**src/rtl/memory_address_register.sv**
```systemverilog
// memory_address_register: latched CPU memory address with registered valid/alignment/region flags (option: MAR_INCREMENT_EN adds mar_inc)
module memory_address_register #(
    parameter int ADDR_WIDTH = 32,
    parameter logic [ADDR_WIDTH-1:0] RESET_VALUE = ADDR_WIDTH'(32'h0000_0000),
    parameter logic [ADDR_WIDTH-1:0] RAM_BASE = ADDR_WIDTH'(32'h1000_0000),
    parameter logic [ADDR_WIDTH-1:0] IO_BASE = ADDR_WIDTH'(32'h8000_0000)
) (
    input  logic                  clk,
    input  logic                  reset,
    input  logic                  mar_write,
`ifdef MAR_INCREMENT_EN
    input  logic                  mar_inc,
`endif
    input  logic [ADDR_WIDTH-1:0] address_in,
    output logic [ADDR_WIDTH-1:0] address_out,
    output logic                  addr_valid,
    output logic                  misaligned,
    output logic [1:0]            region_sel
);
    logic [ADDR_WIDTH-1:0] next_addr;
    logic                  load;

    function automatic logic [1:0] decode(input logic [ADDR_WIDTH-1:0] a);
        return (a >= IO_BASE) ? 2'b10 : (a >= RAM_BASE) ? 2'b01 : 2'b00;
    endfunction

    always_comb begin
`ifdef MAR_INCREMENT_EN
        next_addr = mar_write ? address_in : address_out + ADDR_WIDTH'(4);
        load = mar_write | mar_inc;
`else
        next_addr = address_in;
        load = mar_write;
`endif
    end

    // flags are derived from the value being loaded so they always track address_out
    always_ff @(posedge clk) begin
        if (reset) begin
            address_out <= RESET_VALUE;
            addr_valid <= 1'b0;
            misaligned <= |RESET_VALUE[1:0];
            region_sel <= decode(RESET_VALUE);
        end else if (load) begin
            address_out <= next_addr;
            addr_valid <= addr_valid | mar_write;
            misaligned <= |next_addr[1:0];
            region_sel <= decode(next_addr);
        end
    end
endmodule

```
**config.mk**
```make
export PLATFORM = ihp-sg13g2
export DESIGN_NAME = memory_address_register
export DESIGN_NICKNAME = d
export VERILOG_FILES = /design/src/rtl/memory_address_register.sv
export SDC_FILE = /design/constraint.sdc
export NUM_CORES = 1
export LEC_CHECK = 0
export ABC_AREA = 1
export BUFFER_PORTS_ARGS = -buffer_cell sg13g2_buf_1
export CAP_MARGIN = 5
export CORE_ASPECT_RATIO = 1.5
export CORE_MARGIN = 20
export CORE_UTILIZATION = 40
export DETAILED_ROUTE_END_ITERATION = 8
export HOLD_SLACK_MARGIN = 0.02
export PLACE_DENSITY = 0.79
export SLEW_MARGIN = 15
export SYNTH_ARGS = -nofsm -noshare
export SYNTH_HDL_FRONTEND = slang
export SYNTH_SLANG_ARGS = --single-unit
export TNS_END_PERCENT = 100
```
**constraint.sdc**
```tcl
create_clock -name clk -period 0.8 [get_ports clk]
set_clock_uncertainty 0.2 [all_clocks]
set_input_delay 0.16 -clock clk [delete_from_list [all_inputs] [get_ports clk]]
set_output_delay 0.16 -clock clk [all_outputs]
set_load 0.02 [all_outputs]
```
**ihp-sg13g2_excerpts/config.mk**
```make
# Some lines of ihp-sg13g2/config.mk
# The design's config.mk overrides what is set with ?=.
export DONT_USE_CELLS += \
sg13g2_lgcp_1 \
sg13g2_sighold \
sg13g2_slgcp_1 \
sg13g2_dfrbp_2
export MIN_ROUTING_LAYER    ?= Metal2
export MAX_ROUTING_LAYER    ?= Metal5
```
**ihp-sg13g2_excerpts/tech.lef**
```lef
# Some lines of ihp-sg13g2/lef/sg13g2_tech.lef
LAYER Metal2
  TYPE ROUTING ;
  DIRECTION VERTICAL ;
  PITCH 0.48 ;
  WIDTH 0.20 ;
END Metal2
LAYER Metal3
  TYPE ROUTING ;
  DIRECTION HORIZONTAL ;
  PITCH 0.42 ;
  WIDTH 0.20 ;
END Metal3
LAYER Metal4
  TYPE ROUTING ;
  DIRECTION VERTICAL ;
  PITCH 0.48 ;
  WIDTH 0.20 ;
END Metal4
LAYER Metal5
  TYPE ROUTING ;
  DIRECTION HORIZONTAL ;
  PITCH 0.42 ;
  WIDTH 0.20 ;
END Metal5
# Some lines of ihp-sg13g2/lef/sg13g2_stdcell.lef
SITE CoreSite
  CLASS CORE ;
  SIZE 0.48 BY 3.78 ;
END CoreSite
```
**ihp-sg13g2_excerpts/setRC.tcl**
```tcl
# Some lines of ihp-sg13g2/setRC.tcl
# Resistance in kohm and capacitance in pF, per um of wire. Final timing uses extracted values instead.
set_layer_rc -layer Metal2 -resistance 2.53519E-03 -capacitance 1.69121E-04
set_layer_rc -layer Metal3 -resistance 1.54329E-03 -capacitance 1.82832E-04
set_layer_rc -layer Metal4 -resistance 6.31424E-04 -capacitance 1.66454E-04
set_layer_rc -layer Metal5 -resistance 6.84051E-04 -capacitance 8.57431E-05
set_wire_rc -signal -resistance 2.07259E-03 -capacitance 1.73072E-04
set_wire_rc -clock -resistance 2.48603E-03 -capacitance 1.44812E-04
```
**ihp-sg13g2_excerpts/cells.lib**
```liberty
/* An excerpt, not the whole library; the values are those that the flow read. It holds, for a
   selection of cell families, the type with the most instances after synthesis (run 1). It also
   covers part of the worst setup path after layout (run 1). Delay tables are given for some arcs of
   that path. Everything else is left out. */
/* ihp-sg13g2/lib/sg13g2_stdcell_typ_1p20V_25C.lib */
library (sg13g2_stdcell_typ_1p20V_25C) {
  delay_model : table_lookup;
  capacitive_load_unit (1,pf);
  leakage_power_unit : "1pW";
  time_unit : "1ns";
  voltage_unit : "1V";
  nom_temperature : 25;
  nom_voltage : 1.2;
  operating_conditions (sg13g2_stdcell_typ_1p20V_25C) {
    process : 1;
    temperature : 25;
    voltage : 1.2;
  }
  lu_table_template (TIMING_DELAY_7x7ds1) {
    variable_1 : input_net_transition;
    variable_2 : total_output_net_capacitance;
  }
  cell (sg13g2_a21oi_1) {
    area : 9.072;
    cell_leakage_power : 114.477;
    pin (Y) {
      direction : "output";
      function : "!((A1*A2)+B1)";
    }
    pin (A1) {
      direction : "input";
      capacitance : 0.00301392;
    }
    pin (A2) {
      direction : "input";
      capacitance : 0.00304949;
    }
    pin (B1) {
      direction : "input";
      capacitance : 0.00287829;
    }
  }
  cell (sg13g2_buf_8) {
    area : 23.5872;
    pin (X) {
      direction : "output";
      function : "A";
      timing () {
        related_pin : "A";
        timing_sense : positive_unate;
        timing_type : combinational;
        cell_rise (TIMING_DELAY_7x7ds1) {
          index_1 ("0.0186, 0.0966, 0.174, 0.3294, 0.6408, 1.263, 2.5074");
          index_2 ("0.001, 0.1872, 0.312, 0.5184, 0.864, 1.44, 2.4");
          values ( \
            "0.0558704, 0.128711, 0.172578, 0.244419, 0.365035, 0.565099, 0.898737", \
            "0.0936785, 0.167695, 0.211413, 0.283443, 0.403843, 0.604508, 0.938082", \
            "0.118276, 0.194256, 0.23788, 0.309986, 0.430223, 0.630608, 0.964049", \
            "0.153844, 0.234287, 0.277558, 0.348997, 0.468887, 0.668695, 1.00243", \
            "0.202884, 0.292883, 0.335451, 0.406911, 0.526009, 0.725633, 1.05896", \
            "0.269509, 0.377137, 0.419155, 0.489546, 0.608051, 0.806617, 1.13888", \
            "0.359444, 0.487487, 0.536873, 0.606497, 0.725066, 0.923544, 1.25452" \
          );
        }
      }
    }
    pin (A) {
      direction : "input";
      capacitance : 0.00856578;
    }
  }
  cell (sg13g2_dfrbpq_1) {
    area : 48.9888;
    cell_leakage_power : 510.516;
    pin (Q) {
      direction : "output";
      function : "IQ";
    }
    pin (CLK) {
      direction : "input";
      capacitance : 0.00276968;
    }
    pin (D) {
      direction : "input";
      capacitance : 0.00141962;
    }
    pin (RESET_B) {
      direction : "input";
      capacitance : 0.00508666;
    }
    ff (IQ,IQN) {
      clear : "RESET_B'";
      clocked_on : "CLK";
      next_state : "D";
    }
  }
  cell (sg13g2_dfrbpq_2) {
    area : 50.8032;
    pin (Q) {
      direction : "output";
      function : "IQ";
      timing () {
        related_pin : "CLK";
        timing_sense : non_unate;
        timing_type : rising_edge;
        cell_rise (TIMING_DELAY_7x7ds1) {
          index_1 ("0.0186, 0.0966, 0.174, 0.3294, 0.6408, 1.263, 2.5074");
          index_2 ("0.001, 0.0468, 0.078, 0.1296, 0.216, 0.36, 0.6");
          values ( \
            "0.167479, 0.239245, 0.282804, 0.354412, 0.474129, 0.673521, 1.006", \
            "0.205028, 0.276785, 0.320311, 0.392013, 0.511729, 0.711206, 1.04357", \
            "0.230715, 0.302456, 0.345941, 0.417511, 0.537241, 0.736556, 1.0695", \
            "0.269105, 0.340814, 0.384362, 0.455974, 0.575667, 0.774967, 1.10725", \
            "0.3243, 0.396061, 0.439583, 0.511148, 0.630938, 0.830225, 1.16242", \
            "0.400433, 0.47233, 0.515871, 0.587529, 0.707205, 0.906748, 1.23883", \
            "0.502744, 0.575123, 0.618683, 0.690349, 0.810033, 1.00941, 1.34157" \
          );
        }
      }
    }
    pin (CLK) {
      direction : "input";
      capacitance : 0.00277906;
    }
    pin (D) {
      direction : "input";
      capacitance : 0.00142328;
    }
    pin (RESET_B) {
      direction : "input";
      capacitance : 0.00513072;
    }
    ff (IQ,IQN) {
      clear : "RESET_B'";
      clocked_on : "CLK";
      next_state : "D";
    }
  }
  cell (sg13g2_inv_1) {
    area : 5.4432;
    cell_leakage_power : 63.0032;
    pin (Y) {
      direction : "output";
      function : "!(A)";
    }
    pin (A) {
      direction : "input";
      capacitance : 0.00286745;
    }
  }
  cell (sg13g2_nand2_1) {
    area : 7.2576;
    cell_leakage_power : 81.2456;
    pin (Y) {
      direction : "output";
      function : "!(A*B)";
    }
    pin (A) {
      direction : "input";
      capacitance : 0.00288593;
    }
    pin (B) {
      direction : "input";
      capacitance : 0.00297812;
    }
  }
  cell (sg13g2_o21ai_1) {
    area : 9.072;
    cell_leakage_power : 126.64;
    pin (Y) {
      direction : "output";
      function : "!((A1+A2)*B1)";
    }
    pin (A1) {
      direction : "input";
      capacitance : 0.00337155;
    }
    pin (A2) {
      direction : "input";
      capacitance : 0.0033406;
    }
    pin (B1) {
      direction : "input";
      capacitance : 0.00320963;
    }
  }
}
```
Yosys cells after proc, flatten, opt, wreduce, memory -nomap -nowiden
Cells that the tools add are included.
- register bits: 36
- bits of input ports: 35
- output and inout bits: 36
- word-level logic and storage cells: 10
- bitwise operators: 1
- order comparisons: 2
- muxes and demuxes: 2
- reductions and logical operators: 1
- operators with widths (operator ; number):
    >= comparator 32 x 29 -> 1 bit (second input constant) ; 1
    >= comparator 32 bit (second input constant) ; 1
    2-to-1 mux 2 bit ; 1
    OR reduction 2 bit ; 1
    2-to-1 mux 1 bit ; 1
    bitwise OR 1 bit ; 1

Logic depth before layout (Yosys ltp)
Gate-level depths: netlist (run 1).
- depth in word-level cells: 3
- gate-level depth with buffers: 5
- mapped depth without buffers: 4

Least setup slack after synthesis (run 1)
Ideal clock, no wire load.
- path type: input to register
- from: input mar_write
- to: register address_out[26]
- buffers on the path: 2
- setup slack: 0.047 ns
- arrival time: 0.429 ns
- required time: 0.475 ns
- cell stages on the path: 4
- setup time: 0.125 ns
- cells stage by stage: buf_16 > buf_8 > o21ai_1 > a21oi_1
- RTL lines (item ; line ; text):
    start: declaration ; 10 ; input logic mar_write,
    end signal: assignment ; 45 ; address_out <= next_addr;
    end: declaration ; 15 ; output logic [ADDR_WIDTH-1:0] address_out,

Cells and area after synthesis (run 1), for the excerpt's cell types
- instances and area (cell type ; number ; area of all instances (um2)):
    dfrbpq_1 ; 35 ; 1714.6
    a21oi_1 ; 34 ; 308.4
    o21ai_1 ; 30 ; 272.2
    inv_1 ; 30 ; 163.3
    nand2_1 ; 8 ; 58.1
    buf_8 ; 4 ; 94.3
    types not in the excerpt (9) ; 14 ; 257.6
    all cells ; 155 ; 2868.6

Cell delays on the worst setup path of the routed design (run 1)
Extracted parasitics: loads include the wires, and delays are computed at the effective capacitance, not at the whole load.
- path type: register to output
- launch clock arrival: 0.2233 ns
- arcs (cell type ; timing arc ; edges ; input wire delay (ns) ; input slew (ns) ; fanout ; output load (pF) ; cell delay (ns) ; output arrival (ns)):
    dfrbpq_2 ; CLK -> Q ; rise -> rise ; 0.0000 ; 0.0397 ; 3 ; 0.0218 ; 0.2102 ; 0.4335
    buf_8 ; A -> X ; rise -> rise ; 0.0002 ; 0.0563 ; 1 ; 0.0227 ; 0.0826 ; 0.5163
- arrival time: 0.5166 ns
- required time: 0.4400 ns
- setup slack: -0.0766 ns

==> results of run 1 <==
[cells in the mapped netlist (2+ instances only)]
cell type,instances,area share [%]
dfrbpq_1,35,60
a21oi_1,34,11
buf_8,4,3.3
buf_2,2,0.63
nand2_1,8,2.0
buf_16,3,4.7
o21ai_1,30,9.5
nor2_2,2,0.76
inv_1,30,5.7
inv_8,2,1.3
[worst max-delay path by stage]
stage / endpoint / cells after the start / from
5_1_grt: region_sel[1] / 1 / address_out[31]
3_3_place_gp: address_out[9] / 5 / mar_write
4_1_cts: address_out[31] / 1 / address_out[31]
6_report: region_sel[1] / 1 / address_out[31]
3_5_place_dp: address_out[13] / 5 / mar_write
2_1_floorplan: address_out[26] / 4 / mar_write
[kinds of logic after synthesis]
family                 count (synthesis)  share of synthesized area, %
AO/OA/AOI/OAI                         64                         20.24
buffers and inverters                 43                         16.38
flip-flops                            35                         59.77
AND/OR/NAND/NOR                       12                         3.352
other                                  1                        0.2530
[per-layer routing]
metal / part of all wire (%) / GRT usage [%] / wire, µm
Metal5: 0 / 0 / 0
Metal4: 1.8 / 0 / 140
Metal2: 67 / 23.22 / 5113
Metal3: 32 / 7.976 / 2425
[layout make-up]
cell class | count | share of cell area, %
timing repair buffer | 156 | 40.17
sequential | 35 | 34.44
multi-input combinational | 76 | 13.54
tie | 35 | 4.924
inverter | 32 | 3.869
clock buffer | 9 | 2.533
clock inverter | 5 | 0.5276
[worst reg2reg max path, stage by stage (launching register included)]
cell	delay (ps)
dfrbpq_2	200
buf_1	70
buf_1	80
o21ai_1	70
a21oi_1	70
[flip-flops by register name, summed over array words and instances, names as in the netlist]
signal and flops:
addr_valid 1, address_out 32, misaligned 1, region_sel 1
[metrics by stage]
step | setup TNS (ps) | total power (µW) | cell area, µm² | hold slack [ps]
floorplan | 0 | 2782 | 3115 | 12.72
global placement | -4444 | 2912 | 3647 | 81.28
detailed placement | -4557 | 2925 | 3647 | 83.38
CTS | -2595 | 4133 | 5115 | -85.70
global route | -3605 | 4294 | 5158 | -79.00
finish | -2222 | 4138 | 5158 | -78.44
[power groups by stage]
stage                     Sequential [µW]  Clock [µW]  Combinational, µW
after global routing                 2590         952                755
final                                2580         855                701
after floorplan                      2610           0                176
after detailed placement             2550           0                376
after global placement               2540           0                369
after CTS                            2580         880                674
[repair_timing]
item,in CTS,in global routing
endpoints found under the hold margin,34,8
endpoints found under the setup margin,36,44
pin swaps,0,1
gates resized for setup,105,6
setup buffers,30,6
==> results.sh, run 1 <==
export IMPL_grt_pass1_wl_um=11590
export IMPL_crit_family="flip-flops"
export IMPL_drtIter0Drc=156
export IMPL_multiInputGateArea_um2=698.5
export IMPL_die_area_um2=15690
export IMPL_cp_required_ps=440
export IMPL_grt_max_degree=9
export IMPL_n_antenna_cell=0
export IMPL_ys_seq_elements=35
export IMPL_setup_violations=37
export IMPL_grt_pass1_vias=1621
export IMPL_clkPwrFrac_pct=20.7
export IMPL_drc_errors=0
export IMPL_pwr_share_comb_pct=16.9
export IMPL_ys_types=15
export IMPL_swShare_pct=18.46
export IMPL_p_sw_uw=764.0
export IMPL_cap_violations=0
export IMPL_crit_fanout=3
export IMPL_synth_yosys_seq_area_share_pct=59.77
export IMPL_hold_path_startpoint="address_in[1]"
export IMPL_drv_fanout=0
export IMPL_max_freq_ghz=1.141
export IMPL_ioPinCount=71
export IMPL_worst_hold_path_endpoint="address_out[1]"
export IMPL_root_buffer="buf_4"
export IMPL_ff_latch_area_um2=1776
export IMPL_cellPowerDensity_nw_per_um2=802.2
export IMPL_port_buffers=70
export IMPL_violations="hold timing, setup timing"
export IMPL_post_drt_via_cell_ratio=4.626
export IMPL_slew_limit_headroom_pct=95.23
export IMPL_r2r_end="address_out[11]"
export IMPL_r2r_start="address_out[11]"
export IMPL_overflow=0
export IMPL_drv_slew=0
export IMPL_start_util_pct=42.52
export IMPL_min_path_type="primary input to flop"
export IMPL_fillers=270
export IMPL_cp_start_kind="flop"
export IMPL_die_h_um=143.7
export IMPL_layout_commonest_cell="buf_1"
export IMPL_cp_end_kind="output port"
export IMPL_instances_no_fill=348
export IMPL_hpwlAfterDp_um=4877
export IMPL_taps=0
export IMPL_seq_power_share_pct=62.4
export IMPL_synth_top_flop_cell="dfrbpq_1"
export IMPL_worstHoldPathCells=3
export IMPL_hold_viol=7
export IMPL_worstPathCellList="buf_8"
export IMPL_period_minus_slack_ps=876.6
export IMPL_clk_pin_slew_worst_paths_ps=40
export IMPL_crit_buf_inv=1
export IMPL_wire_per_inst_um=22.07
export IMPL_synthToLayoutAreaGrowth_pct=79.82
export IMPL_rsz0062_at_grt="yes"
export IMPL_place_congestion=0.5324
export IMPL_final_cell_mix="77 x buf_1, 41 x buf_8, 35 x inv_1, 35 x tiehi, 34 x dfrbpq_2"
export IMPL_dp_cells=274
export IMPL_cts_path_max_buffers=2
export IMPL_rows=26
export IMPL_ir_drop_uv=7110
export IMPL_htreeDepth=3
export IMPL_cpPeakStageDelay_ps=210
export IMPL_coreArea_um2=6746
export IMPL_p_int_uw=3374
export IMPL_crit_arrival_ps=520
export IMPL_clock_latency_ps=220
export IMPL_ant_nets=0
export IMPL_avgSynthCellArea_um2=18.51
export IMPL_cts_tree="built"
export IMPL_min_period_over_period_pct=109.6
export IMPL_finalWorstSetupSlack_ps=-76.63
export IMPL_dieWidth_um=109.1
export IMPL_antenna_found_initial=0
export IMPL_first_pass_iters=4
export IMPL_r2r_cells=4
export IMPL_synth_cells=155
export IMPL_tightest_slew_ps=119.6
export IMPL_layout_nets=380
export IMPL_synth_area_um2=2869
export IMPL_vias=1610
export IMPL_holdWs_ps=-78.44
export IMPL_fin_util_pct=76.47
export IMPL_totalWireLength_um=7679
export IMPL_cts_num_sinks=35
export IMPL_ctsHoldBuffers=28
export IMPL_cts_buffers=9
export IMPL_rrSetupSlack_ps=-10
export IMPL_drive_gt1_share_pct=29.60
export IMPL_p_leak_uw=0.1582
export IMPL_critPathSlowestCell="dfrbpq_2"
export IMPL_dpl_worst_slack_ps=-171.7
export IMPL_yosysWarnings=1
export IMPL_track_usage_pct=7.188
export IMPL_worstSetupPathType="flop to output port"
export IMPL_outcome="complete, but fails checks"
Note: power is estimated with default switching activity, not from simulation.
==> run 2, diff against run 1 <==
Settings changed: CORE_MARGIN 20 to unset.
==> run 2 against run 1 <==
Compared with the run above:
- the flow still finishes with violations (hold timing, setup timing)
- wire length rose by 2.4%
- core utilization fell by 1.2 points
- clock power fell by 2%
- via count rose by 5.4%
- die area fell by 7.9%
- power rose by 0.50%
- first-iteration DRC count fell by 13%
- critical path depth did not move
- count of clock-buffer cells in the layout did not move
- combinational power rose by 4.7%
- maximum frequency fell by 0.64%
- largest cell class unchanged
- largest power group unchanged
==> results.sh, run 2 (synthesis gave the netlist of run 1 again) <==
export IMPL_ant_nets=0
export IMPL_grt_pass1_wl_um=11780
export IMPL_worstPathCellList="buf_8"
export IMPL_dpl_worst_slack_ps=-305.3
export IMPL_r2r_cells=4
export IMPL_crit_buf_inv=1
export IMPL_layout_nets=383
export IMPL_finalWorstSetupSlack_ps=-82.27
export IMPL_dp_cells=276
export IMPL_critPathSlowestCell="dfrbpq_2"
export IMPL_cpPeakStageDelay_ps=220
export IMPL_holdWs_ps=-65.28
export IMPL_cts_num_sinks=35
export IMPL_max_freq_ghz=1.133
export IMPL_cts_path_max_buffers=2
export IMPL_coreArea_um2=7005
export IMPL_grt_pass1_vias=1685
export IMPL_ir_drop_uv=6170
export IMPL_setup_violations=39
export IMPL_track_usage_pct=7.767
export IMPL_overflow=0
export IMPL_drtIter0Drc=135
export IMPL_die_h_um=138.7
export IMPL_largest_register_ffs=32
export IMPL_hpwlAfterDp_um=4785
export IMPL_synthToLayoutAreaGrowth_pct=83.74
export IMPL_rsz0062_at_grt="yes"
export IMPL_antenna_found_initial=0
export IMPL_fin_util_pct=75.24
export IMPL_place_area_um2=3718
export IMPL_layout_commonest_cell="buf_1"
export IMPL_port_buffers=70
export IMPL_period_minus_slack_ps=882.3
export IMPL_wire_per_inst_um=22.40
export IMPL_ioPinCount=71
export IMPL_hold_viol=6
export IMPL_first_pass_iters=4
export IMPL_drc_errors=0
export IMPL_cts_buffers=9
export IMPL_multiInputGateArea_um2=718.5
export IMPL_cp_required_ps=440
export IMPL_cp_depth=1
export IMPL_worstHoldPathCells=3
export IMPL_fillers=264
export IMPL_clkPwrFrac_pct=20.2
export IMPL_crit_family="flip-flops"
export IMPL_dieWidth_um=104.1
export IMPL_grt_max_degree=9
export IMPL_cp_end_kind="output port"
export IMPL_crit_fanout=3
export IMPL_clock_latency_ps=220
export IMPL_totalWireLength_um=7864
export IMPL_metal3RoutedLength_um=2338
export IMPL_die_area_um2=14450
export IMPL_min_period_over_period_pct=110.3
export IMPL_p_int_uw=3395
export IMPL_ff_latch_area_um2=1778
export IMPL_root_buffer="buf_4"
export IMPL_cellPowerDensity_nw_per_um2=789.0
export IMPL_slew_limit_headroom_pct=94.07
export IMPL_taps=0
export IMPL_clk_pin_slew_worst_paths_ps=40
export IMPL_instances_no_fill=351
export IMPL_outcome="complete, but fails checks"
export IMPL_seq_power_share_pct=62.1
export IMPL_cap_violations=0
export IMPL_rows=27
export IMPL_cp_start_kind="flop"
export IMPL_p_sw_uw=763.7
export IMPL_swShare_pct=18.36
export IMPL_violations="hold timing, setup timing"
export IMPL_crit_arrival_ps=520
export IMPL_final_cell_mix="78 x buf_1, 43 x buf_8, 35 x inv_1, 35 x dfrbpq_2, 35 x tiehi"
export IMPL_htreeDepth=3
export IMPL_drv_slew=0
export IMPL_metal4_length_um=495
export IMPL_p_leak_uw=0.1737
export IMPL_cts_tree="built"
export IMPL_start_util_pct=40.95
export IMPL_n_antenna_cell=0
export IMPL_post_drt_via_cell_ratio=4.835
export IMPL_metal2_length_um=5030
export IMPL_pwr_share_comb_pct=17.6
export IMPL_drv_fanout=0
export IMPL_tightest_slew_ps=148.7
export IMPL_drive_gt1_share_pct=31.34
export IMPL_final_area_um2=5271
export IMPL_worstSetupPathType="flop to output port"
export IMPL_place_congestion=0.4914
export IMPL_vias=1697
export IMPL_min_path_type="primary input to flop"
export IMPL_largest_register="address_out"
## run 2: changes by cell type in the layout (fill, tap and decap cells not counted), sizes merged
cell / before / now
buf: 138 / 141
## run 2: per-layer routing
metal | share of wire [%] | GRT usage, % | vias to the layer above
Metal1 | - | - | 884
Metal2 | 64 | 24.74 | 751
Metal3 | 30 | 8.081 | 62
Metal4 | 6.3 | 0.4329 | 0
Metal5 | 0 | 0 | -
## run 2: final cells by class
| class | instances | share of cell area [%] |
|---|---|---|
| Timing Repair Buffer | 159 | 41.03 |
| Sequential cell | 35 | 33.73 |
| Multi-Input combinational cell | 76 | 13.63 |
| Tie cell | 35 | 4.819 |
| Inverter | 32 | 3.787 |
| Clock buffer | 9 | 2.478 |
| Clock inverter | 5 | 0.5164 |
## run 2: repair_timing
| item | 4_1_cts | 5_1_grt |
|---|---|---|
| setup buffers | 31 | 7 |
| hold endpoints to repair | 34 | 8 |
| resized for setup | 107 | 14 |
| setup endpoints to repair | 40 | 46 |
| pin swaps | 0 | 2 |
| hold buffers | 27 | 1 |
## run 2: final timing paths
| path | start | end | slack, ps |
|---|---|---|---|
| setup / recovery | address_out[31] | address_out[31] | -80 |
| hold / removal | address_in[30] | address_out[30] | -70 |
| setup reg to reg | address_out[17] | address_out[17] | -20 |
| hold reg to reg | address_out[1] | address_out[1] | 130 |
## run 2: per-stage QoR
stage          total power (µW)  TNS, ps  hold slack, ps
6_report                   4159    -2071          -65.28
5_1_grt                    4312    -3476          -67.87
4_1_cts                    4124    -2336          -77.48
3_5_place_dp               2939    -5849           87.76
3_3_place_gp               2927    -4166           82.69
2_1_floorplan              2782        0           12.72
## run 2: tightest hold or removal path: cells and delay by family
family | cells | cell delay, ps
AOI/OAI and AO/OA | 1 | 60
buffers and inverters | 2 | 100
## run 2: power groups by stage
stage | sequential, µW | clock, µW | combinational, µW
after floorplan | 2610 | 0 | 176
after global placement | 2540 | 0 | 383
after detailed placement | 2550 | 0 | 392
after CTS | 2580 | 854 | 692
after global routing | 2590 | 931 | 790
final | 2580 | 841 | 734
